<file path="config.mk">
export PLATFORM = asap7
export DESIGN_NAME = multicycle_controller_flat
export DESIGN_NICKNAME = d
export VERILOG_FILES = /design/src/rtl/multicycle_controller_pkg.sv /design/src/rtl/multicycle_controller_if.sv /design/src/rtl/multicycle_controller_out_decode.sv /design/src/rtl/multicycle_controller.sv /design/src/flat_wrapper.sv
export SDC_FILE = /design/constraint.sdc
export NUM_CORES = 1
export LEC_CHECK = 0
export BUFFER_PORTS_ARGS = -buffer_cell BUFx4_ASAP7_75t_R
export CORE_UTILIZATION = 52
export CORNER = WC
export DETAILED_ROUTE_END_ITERATION = 10
export PLACE_DENSITY = 0.92
export RECOVER_POWER = 25
export SYNTH_ARGS = -nofsm -noshare
export SYNTH_HDL_FRONTEND = slang
export SYNTH_SLANG_ARGS = --single-unit
</file>
<file path="constraint.sdc">
# times in ps, capacitances in fF
create_clock -name clk -period 420 [get_ports clk]
set_input_delay 84 -clock clk [delete_from_list [all_inputs] [get_ports clk]]
set_output_delay 84 -clock clk [all_outputs]
set_load 1 [all_outputs]
</file>
<file path="src/rtl/multicycle_controller_pkg.sv">
// Shared types and codes for the multi-cycle CPU control FSM.
// HALT exists only when ILLEGAL_TRAP_EN is defined.
package mc_pkg;

  typedef enum logic [3:0] {
    S_FETCH,
    S_DECODE,
    S_EXEC_R,
    S_WB_R,
    S_EXEC_I,
    S_WB_I,
    S_MEM_ADDR,
    S_MEM_RD,
    S_MEM_WB,
    S_MEM_WR,
    S_BRANCH,
    S_JUMP
`ifdef ILLEGAL_TRAP_EN
    , S_HALT
`endif
  } state_t;

  localparam logic [3:0] OP_RTYPE = 4'h0;
  localparam logic [3:0] OP_ADDI  = 4'h1;
  localparam logic [3:0] OP_SUBI  = 4'h2;
  localparam logic [3:0] OP_ANDI  = 4'h3;
  localparam logic [3:0] OP_ORI   = 4'h4;
  localparam logic [3:0] OP_LOAD  = 4'h5;
  localparam logic [3:0] OP_STORE = 4'h6;
  localparam logic [3:0] OP_JUMP  = 4'h7;
  localparam logic [3:0] OP_BEQZ  = 4'h8;

  localparam logic [2:0] ALU_FUNCT = 3'b000;
  localparam logic [2:0] ALU_ADD   = 3'b100;
  localparam logic [2:0] ALU_SUB   = 3'b101;
  localparam logic [2:0] ALU_AND   = 3'b110;
  localparam logic [2:0] ALU_OR    = 3'b111;

  localparam logic [1:0] SRCB_B    = 2'b00;
  localparam logic [1:0] SRCB_ONE  = 2'b01;
  localparam logic [1:0] SRCB_IMM  = 2'b10;
  localparam logic [1:0] SRCB_OFF  = 2'b11;

  localparam logic [1:0] PCSRC_ALU    = 2'b00;
  localparam logic [1:0] PCSRC_ALUOUT = 2'b01;
  localparam logic [1:0] PCSRC_JUMP   = 2'b10;

  typedef struct packed {
    logic       pc_write;
    logic       pc_write_cond;
    logic       ior_d;
    logic       mem_read;
    logic       mem_write;
    logic       ir_write;
    logic       reg_write;
    logic       mem_to_reg;
    logic       reg_dst;
    logic       alu_src_a;
    logic [1:0] alu_src_b;
    logic [1:0] pc_src;
    logic [2:0] alu_op;
    logic       instr_done;
`ifdef ILLEGAL_TRAP_EN
    logic       illegal;
`endif
  } ctrl_t;

  function automatic logic is_legal(input logic [3:0] op);
    return op <= OP_BEQZ;
  endfunction

  function automatic logic [2:0] imm_alu_op(input logic [3:0] op);
    case (op)
      OP_SUBI: return ALU_SUB;
      OP_ANDI: return ALU_AND;
      OP_ORI:  return ALU_OR;
      default: return ALU_ADD;
    endcase
  endfunction

endpackage

</file>
<file path="src/rtl/multicycle_controller_if.sv">
// Controller <-> datapath/memory control bundle. `illegal` exists only with
// ILLEGAL_TRAP_EN. master = controller side, slave = datapath/memory side.
interface multicycle_controller_if;

  // Handshake: the controller holds MemRead/MemWrite and the address select
  // steady while waiting; memory raises mem_ready for exactly the cycle in
  // which the access completes, and the controller advances on that edge.
  logic [3:0] opcode;
  logic       zero;
  logic       mem_ready;

  logic       PCWrite;
  logic       PCWriteCond;
  logic       IorD;
  logic       MemRead;
  logic       MemWrite;
  logic       IRWrite;
  logic       RegWrite;
  logic       MemtoReg;
  logic       RegDst;
  logic       ALUSrcA;
  logic [1:0] ALUSrcB;
  logic [1:0] PCSrc;
  logic [2:0] ALUop;
  logic       instr_done;
  logic       mem_timeout;
`ifdef ILLEGAL_TRAP_EN
  logic       illegal;
`endif

  modport master (
    input  opcode, zero, mem_ready,
    output PCWrite, PCWriteCond, IorD, MemRead, MemWrite, IRWrite,
           RegWrite, MemtoReg, RegDst, ALUSrcA, ALUSrcB, PCSrc, ALUop,
           instr_done, mem_timeout
`ifdef ILLEGAL_TRAP_EN
    , output illegal
`endif
  );

  modport slave (
    output opcode, zero, mem_ready,
    input  PCWrite, PCWriteCond, IorD, MemRead, MemWrite, IRWrite,
           RegWrite, MemtoReg, RegDst, ALUSrcA, ALUSrcB, PCSrc, ALUop,
           instr_done, mem_timeout
`ifdef ILLEGAL_TRAP_EN
    , input illegal
`endif
  );

endinterface

</file>
<file path="src/rtl/multicycle_controller_out_decode.sv">
// Combinational state-to-control decode for the multi-cycle controller.
// ILLEGAL_TRAP_EN selects HALT decode versus the illegal-opcode NOP pulse.
module mc_out_decode
  import mc_pkg::*;
(
  input  state_t     i_state,
  input  logic [3:0] i_op,
  input  logic [3:0] i_opcode,
  input  logic       i_mem_ready,
  output ctrl_t      o_ctrl
);

  always_comb begin
    o_ctrl = '0;
    case (i_state)
      S_FETCH: begin
        o_ctrl.mem_read  = 1'b1;
        o_ctrl.alu_src_b = SRCB_ONE;
        o_ctrl.alu_op    = ALU_ADD;
        o_ctrl.pc_src    = PCSRC_ALU;
        o_ctrl.ir_write  = i_mem_ready;
        o_ctrl.pc_write  = i_mem_ready;
      end
      S_DECODE: begin
        o_ctrl.alu_src_b = SRCB_OFF;
        o_ctrl.alu_op    = ALU_ADD;
`ifndef ILLEGAL_TRAP_EN
        // An illegal opcode retires here as a NOP.
        o_ctrl.instr_done = !is_legal(i_opcode);
`endif
      end
      S_EXEC_R: begin
        o_ctrl.alu_src_a = 1'b1;
        o_ctrl.alu_src_b = SRCB_B;
        o_ctrl.alu_op    = ALU_FUNCT;
      end
      S_WB_R: begin
        o_ctrl.reg_write  = 1'b1;
        o_ctrl.reg_dst    = 1'b1;
        o_ctrl.instr_done = 1'b1;
      end
      S_EXEC_I: begin
        o_ctrl.alu_src_a = 1'b1;
        o_ctrl.alu_src_b = SRCB_IMM;
        o_ctrl.alu_op    = imm_alu_op(i_op);
      end
      S_WB_I: begin
        o_ctrl.reg_write  = 1'b1;
        o_ctrl.instr_done = 1'b1;
      end
      S_MEM_ADDR: begin
        o_ctrl.alu_src_a = 1'b1;
        o_ctrl.alu_src_b = SRCB_IMM;
        o_ctrl.alu_op    = ALU_ADD;
      end
      S_MEM_RD: begin
        o_ctrl.mem_read = 1'b1;
        o_ctrl.ior_d    = 1'b1;
      end
      S_MEM_WB: begin
        o_ctrl.reg_write  = 1'b1;
        o_ctrl.mem_to_reg = 1'b1;
        o_ctrl.instr_done = 1'b1;
      end
      S_MEM_WR: begin
        o_ctrl.mem_write  = 1'b1;
        o_ctrl.ior_d      = 1'b1;
        o_ctrl.instr_done = i_mem_ready;
      end
      S_BRANCH: begin
        o_ctrl.alu_src_a     = 1'b1;
        o_ctrl.alu_src_b     = SRCB_B;
        o_ctrl.alu_op        = ALU_SUB;
        o_ctrl.pc_write_cond = 1'b1;
        o_ctrl.pc_src        = PCSRC_ALUOUT;
        o_ctrl.instr_done    = 1'b1;
      end
      S_JUMP: begin
        o_ctrl.pc_write   = 1'b1;
        o_ctrl.pc_src     = PCSRC_JUMP;
        o_ctrl.instr_done = 1'b1;
      end
`ifdef ILLEGAL_TRAP_EN
      S_HALT: o_ctrl.illegal = 1'b1;
`endif
      default: ;
    endcase
  end

endmodule

</file>
<file path="src/rtl/multicycle_controller.sv">
// Main control FSM of the multi-cycle CPU: sequencing, memory wait counter
// and sticky timeout. ILLEGAL_TRAP_EN enables the HALT trap on bad opcodes.
module multicycle_controller
  import mc_pkg::*;
#(
  parameter int MEM_WAIT_MAX = 0
) (
  input  logic                    clk,
  input  logic                    rst,
  multicycle_controller_if.master io_bus,
  output state_t                  o_dbg_state
);

  localparam int CW = (MEM_WAIT_MAX > 0) ? $clog2(MEM_WAIT_MAX + 1) : 1;
  localparam logic [CW-1:0] CNT_MAX = CW'(MEM_WAIT_MAX);
  localparam bit WAIT_EN = (MEM_WAIT_MAX != 0);

  state_t        r_state;
  state_t        w_next;
  logic [3:0]    r_op;
  logic [CW-1:0] r_wait_cnt;
  logic [CW-1:0] w_cnt_nxt;
  logic          r_timeout;
  logic          w_wait;
  ctrl_t         w_ctrl;
  ctrl_t         w_ctrl_q;

  always_ff @(posedge clk or posedge rst) begin
    if (rst) r_state <= S_FETCH;
    else     r_state <= w_next;
  end

  // The opcode is only meaningful while the IR is freshly loaded (DECODE).
  always_ff @(posedge clk or posedge rst) begin
    if (rst)                    r_op <= OP_RTYPE;
    else if (r_state == S_DECODE) r_op <= io_bus.opcode;
  end

  always_comb begin
    w_next = r_state;
    case (r_state)
      S_FETCH: if (io_bus.mem_ready) w_next = S_DECODE;
      S_DECODE: begin
        case (io_bus.opcode)
          OP_RTYPE:                            w_next = S_EXEC_R;
          OP_ADDI, OP_SUBI, OP_ANDI, OP_ORI:   w_next = S_EXEC_I;
          OP_LOAD, OP_STORE:                   w_next = S_MEM_ADDR;
          OP_BEQZ:                             w_next = S_BRANCH;
          OP_JUMP:                             w_next = S_JUMP;
`ifdef ILLEGAL_TRAP_EN
          default:                             w_next = S_HALT;
`else
          default:                             w_next = S_FETCH;
`endif
        endcase
      end
      S_EXEC_R:   w_next = S_WB_R;
      S_WB_R:     w_next = S_FETCH;
      S_EXEC_I:   w_next = S_WB_I;
      S_WB_I:     w_next = S_FETCH;
      S_MEM_ADDR: w_next = (r_op == OP_STORE) ? S_MEM_WR : S_MEM_RD;
      S_MEM_RD:   if (io_bus.mem_ready) w_next = S_MEM_WB;
      S_MEM_WB:   w_next = S_FETCH;
      S_MEM_WR:   if (io_bus.mem_ready) w_next = S_FETCH;
      S_BRANCH:   w_next = S_FETCH;
      S_JUMP:     w_next = S_FETCH;
`ifdef ILLEGAL_TRAP_EN
      S_HALT:     w_next = S_HALT;
`endif
      default:    w_next = S_FETCH;
    endcase
  end

  // A wait cycle never changes state, so clearing on every non-wait cycle
  // also covers the clear-on-state-change rule.
  assign w_wait = ((r_state == S_FETCH) || (r_state == S_MEM_RD) ||
                   (r_state == S_MEM_WR)) && !io_bus.mem_ready;
  assign w_cnt_nxt = (r_wait_cnt == CNT_MAX) ? r_wait_cnt : r_wait_cnt + 1'b1;

  always_ff @(posedge clk or posedge rst) begin
    if (rst) begin
      r_wait_cnt <= '0;
      r_timeout  <= 1'b0;
    end else begin
      r_wait_cnt <= w_wait ? w_cnt_nxt : '0;
      if (WAIT_EN && w_wait && (w_cnt_nxt == CNT_MAX)) r_timeout <= 1'b1;
    end
  end

  mc_out_decode u_out_decode (
    .i_state     (r_state),
    .i_op        (r_op),
    .i_opcode    (io_bus.opcode),
    .i_mem_ready (io_bus.mem_ready),
    .o_ctrl      (w_ctrl)
  );

  // Reset blanks the controls immediately, not only after the next edge.
  assign w_ctrl_q = rst ? '0 : w_ctrl;

  assign io_bus.PCWrite     = w_ctrl_q.pc_write;
  assign io_bus.PCWriteCond = w_ctrl_q.pc_write_cond;
  assign io_bus.IorD        = w_ctrl_q.ior_d;
  assign io_bus.MemRead     = w_ctrl_q.mem_read;
  assign io_bus.MemWrite    = w_ctrl_q.mem_write;
  assign io_bus.IRWrite     = w_ctrl_q.ir_write;
  assign io_bus.RegWrite    = w_ctrl_q.reg_write;
  assign io_bus.MemtoReg    = w_ctrl_q.mem_to_reg;
  assign io_bus.RegDst      = w_ctrl_q.reg_dst;
  assign io_bus.ALUSrcA     = w_ctrl_q.alu_src_a;
  assign io_bus.ALUSrcB     = w_ctrl_q.alu_src_b;
  assign io_bus.PCSrc       = w_ctrl_q.pc_src;
  assign io_bus.ALUop       = w_ctrl_q.alu_op;
  assign io_bus.instr_done  = w_ctrl_q.instr_done;
  assign io_bus.mem_timeout = r_timeout;
`ifdef ILLEGAL_TRAP_EN
  assign io_bus.illegal     = w_ctrl_q.illegal;
`endif

  assign o_dbg_state = r_state;

endmodule

</file>
<file path="src/flat_wrapper.sv">
// flat-port wrapper written by rule: the top's interface ports become plain ports
module multicycle_controller_flat import mc_pkg::*;
#(
  parameter int MEM_WAIT_MAX = 0
)
  (clk, rst, o_dbg_state, io_bus_opcode, io_bus_zero, io_bus_mem_ready, io_bus_PCWrite, io_bus_PCWriteCond, io_bus_IorD, io_bus_MemRead, io_bus_MemWrite, io_bus_IRWrite, io_bus_RegWrite, io_bus_MemtoReg, io_bus_RegDst, io_bus_ALUSrcA, io_bus_ALUSrcB, io_bus_PCSrc, io_bus_ALUop, io_bus_instr_done, io_bus_mem_timeout);
  multicycle_controller_if io_bus_i ();
  input  logic clk;
  input  logic rst;
  output state_t o_dbg_state;
  input wire logic [$bits(io_bus_i.opcode)-1:0] io_bus_opcode;
  input wire logic [$bits(io_bus_i.zero)-1:0] io_bus_zero;
  input wire logic [$bits(io_bus_i.mem_ready)-1:0] io_bus_mem_ready;
  output wire logic [$bits(io_bus_i.PCWrite)-1:0] io_bus_PCWrite;
  output wire logic [$bits(io_bus_i.PCWriteCond)-1:0] io_bus_PCWriteCond;
  output wire logic [$bits(io_bus_i.IorD)-1:0] io_bus_IorD;
  output wire logic [$bits(io_bus_i.MemRead)-1:0] io_bus_MemRead;
  output wire logic [$bits(io_bus_i.MemWrite)-1:0] io_bus_MemWrite;
  output wire logic [$bits(io_bus_i.IRWrite)-1:0] io_bus_IRWrite;
  output wire logic [$bits(io_bus_i.RegWrite)-1:0] io_bus_RegWrite;
  output wire logic [$bits(io_bus_i.MemtoReg)-1:0] io_bus_MemtoReg;
  output wire logic [$bits(io_bus_i.RegDst)-1:0] io_bus_RegDst;
  output wire logic [$bits(io_bus_i.ALUSrcA)-1:0] io_bus_ALUSrcA;
  output wire logic [$bits(io_bus_i.ALUSrcB)-1:0] io_bus_ALUSrcB;
  output wire logic [$bits(io_bus_i.PCSrc)-1:0] io_bus_PCSrc;
  output wire logic [$bits(io_bus_i.ALUop)-1:0] io_bus_ALUop;
  output wire logic [$bits(io_bus_i.instr_done)-1:0] io_bus_instr_done;
  output wire logic [$bits(io_bus_i.mem_timeout)-1:0] io_bus_mem_timeout;
  assign io_bus_i.opcode = io_bus_opcode;
  assign io_bus_i.zero = io_bus_zero;
  assign io_bus_i.mem_ready = io_bus_mem_ready;
  assign io_bus_PCWrite = io_bus_i.PCWrite;
  assign io_bus_PCWriteCond = io_bus_i.PCWriteCond;
  assign io_bus_IorD = io_bus_i.IorD;
  assign io_bus_MemRead = io_bus_i.MemRead;
  assign io_bus_MemWrite = io_bus_i.MemWrite;
  assign io_bus_IRWrite = io_bus_i.IRWrite;
  assign io_bus_RegWrite = io_bus_i.RegWrite;
  assign io_bus_MemtoReg = io_bus_i.MemtoReg;
  assign io_bus_RegDst = io_bus_i.RegDst;
  assign io_bus_ALUSrcA = io_bus_i.ALUSrcA;
  assign io_bus_ALUSrcB = io_bus_i.ALUSrcB;
  assign io_bus_PCSrc = io_bus_i.PCSrc;
  assign io_bus_ALUop = io_bus_i.ALUop;
  assign io_bus_instr_done = io_bus_i.instr_done;
  assign io_bus_mem_timeout = io_bus_i.mem_timeout;
  multicycle_controller #(.MEM_WAIT_MAX(MEM_WAIT_MAX)) u_core (.clk(clk), .rst(rst), .io_bus(io_bus_i), .o_dbg_state(o_dbg_state));
endmodule
</file>
==> results.yml <==
run_status:
  status: "complete, but fails checks"
  violations: "setup timing"
logic_synthesis:
  yosysSeqAreaShare: 0.228
  synth_cells: 116
  synth_top_area_share: 0.228
  synth_top_area_cell: "DFFASRHQNx1"
  syn_area_per_cell_sq_um: 0.115
  ys_warn_count: 1
  async_flop_share: 1.00
  synth_area_sq_um: 13.3
  yosys-top-cells-area: "DFFASRHQNx1 23%, AND3x1 11%, OA21x2 7.7%"
  synthDistinctLibCells: 30
  ys_ff_latch: 8
  synth_ff_type: "DFFASRHQNx1"
placed_design:
  dp_hpwl_microns: 232
  place_ws_ps: 1.37
  dp_cells: 186
  place_congestion: 0.493
  port_buffers: 28
  placed_area_sq_um: 17.5
critical_path:
  crit_fanout: 7
  worstSetupPathType: "reg -> out"
  end_kind: "output port"
  r2r_setup_slack_ps: 2
  critPathRequiredTime_ps: 336
  arrival_ps: 378
  start_kind: "flip-flop"
sta:
  slew_headroom: 0.755
  finalHoldViolations: 0
  grt_setup_unrepaired: "yes"
  fmax_mhz: 2160
  tightest_slew_ps: 78.3
  slew_viol_final: 0
  fin_crit_sh: 1.10
  setup_ws_ps: -42.3
  fin_worst_skew_ps: 2.82
  fin_setup_tns_ps: -265
  setup_viol: 11
  layout_min_cycle_time_ps: 462
global_route:
  grt_pass1_wl_microns: 596
  grtUsageTotal: 0.0917
  grt_pass1_vias: 1308
  grt_max_degree: 18
  grt_overflow: 0
layout:
  diodes: 0
  instances_no_fill: 214
  seqCellArea_sq_um: 3.03
  fin_util: 0.888
  multi_input_area_sq_um: 9.45
  fillerInstances: 90
  area_growth_pct: 62.7
  drive_above_1_share: 0.612
  stdcell_area_sq_um: 21.7
  nets: 188
floorplanning:
  start_util: 0.546
  ios: 31
  placeableCoreArea_sq_um: 24.4
  die_y_microns: 7.06
  die_width_microns: 7.06
  row_count: 18
  die-area_sq_um: 49.9
routing:
  drt-pass1-iter-count: 4
  routed_wl_microns: 411
  wl_m4_microns: 44
  drtIter0Drc: 14
  wl_per_cell_microns: 1.92
  drc: 0
  drtAntennaViolNets: 0
  dr.max_layer_used: "M5"
  via_per_inst: 6.51
  wl_m2_microns: 123
  vias: 1393
  wl_m3_microns: 226
clock_tree:
  clk_path_buf_depth: 2
  ctsHoldBuffers: 0
  clk_latency_ps: 55
  cts_buffers: 3
  cts_sinks: 8
  cts_tree: "built"
  htreeDepth: 1
  path_clk_slew_ps: 23
  root_buffer: "BUFx2"
job:
  max_cap_viol_count: 0
pwr:
  leakagePower_nw: 329
  ir_drop_mv: 7.15
  p_per_area_nw_per_um2: 11800
hold_path:
  worst_hold_path_type: "in -> reg"
-- synth_stat cells, types with 3 or more instances --
cell and instances:
AND3x1 16, NAND2x1 10, OA21x2 10, BUFx2 9
DFFASRHQNx1 8, AND2x2 7, AND4x1 6, AO21x1 6
INVx1 5, OR3x1 5, NOR2x1 3, OA211x2 3
OR2x2 3
-- stage by stage --
| stage | power (mW) | hold slack [ps] |
|---|---|---|
| 2_1_floorplan | 0.149 | 98.0 |
| 6_report | 0.255 | 77.7 |
| 4_1_cts | 0.228 | 74.1 |
| 5_1_grt | 0.261 | 75.6 |
| 3_5_place_dp | 0.182 | 112 |
| 3_3_place_gp | 0.180 | 110 |
-- path summary, 6_finish.rpt --
| check | start | to | cells past startpoint |
|---|---|---|---|
| max | u_core.o_dbg_state[0] | io_bus_instr_done | 6 |
| min | io_bus_opcode[3] | u_core.o_dbg_state[2] | 3 |
| max reg2reg | u_core.o_dbg_state[1] | u_core.o_dbg_state[2] | 6 |
| min reg2reg | u_core.r_op[3] | u_core.r_op[3] | 2 |
| max in group asynchronous | rst | u_core.o_dbg_state[2] | 3 |
| min in group asynchronous | rst | u_core.o_dbg_state[3] | 3 |
-- state kept, by name, summed over array words and instances (netlist names) --
signal	count
u_core.r_op	4
u_core.o_dbg_state	4
-- power breakdown --
group / internal [mW] / switching [mW]
combinational: 0.117 / 0.0877
sequential: 0.0296 / 0.00872
clock: 0.00567 / 0.00580
-- area by class of cell --
type | count | area share
clock buffers | 3 | 0.0101
inverters | 9 | 0.0256
multi-input cells | 84 | 0.436
flip-flops and latches | 8 | 0.140
well taps | 36 | 0.0484
tie cells | 9 | 0.0182
repair buffers | 65 | 0.322
-- what timing repair did --
item	CTS	global route
setup buffers	20	5
gates cloned	0	0
pin swaps	18	11
endpoints found under the setup margin	18	21
gates resized for setup	33	27
-- worst max-delay path, cell delays in order (launching register included) --
cell and delay, ps:
DFFASRHQNx1 107, BUFx6f 41, INVx2 23, AND4x1 54, AO32x1 39, OA21x2 34
BUFx6f 23
-- placed cells by master (no fill, tap or decap), types with 2 or more instances in the layout --
cell type and instances:
OR5x1 2, BUFx4 14, NOR2x2 2, OA21x2 10
OA31x2 2, XOR2x2 2, INVx1 5, AND3x1 14
BUFx2 18, AND4x1 6, OR3x1 4, OR2x2 3
BUFx3 11, BUFx6f 15, TIEHIx1 8, NAND3x1 2
AOI21x1 2, NAND2x1 7, AND2x4 3, NAND2x2 3
DFFASRHQNx1 8, BUFx4f 9, AND2x2 4, OA211x2 3
AND3x4 2, AO21x1 6
-- logic make-up (layout without fill, tap and decap cells) --
family	after synthesis	in the layout	synth area share
XOR/XNOR	2	2	0.0241
AO/OA/AOI/OAI	26	26	0.221
buffers and inverters	22	77	0.124
AND/OR/NAND/NOR	56	56	0.397
flip-flops	8	8	0.228
other	2	9	0.00656
-- layer usage --
layer	track usage	vias up
M3	0.216	119
M4	0.0225	24
M5	0.0273	0
M7	0	-
M6	0	0
M2	0.175	730
M1	-	520
Note: power is estimated with default switching activity, not from simulation.
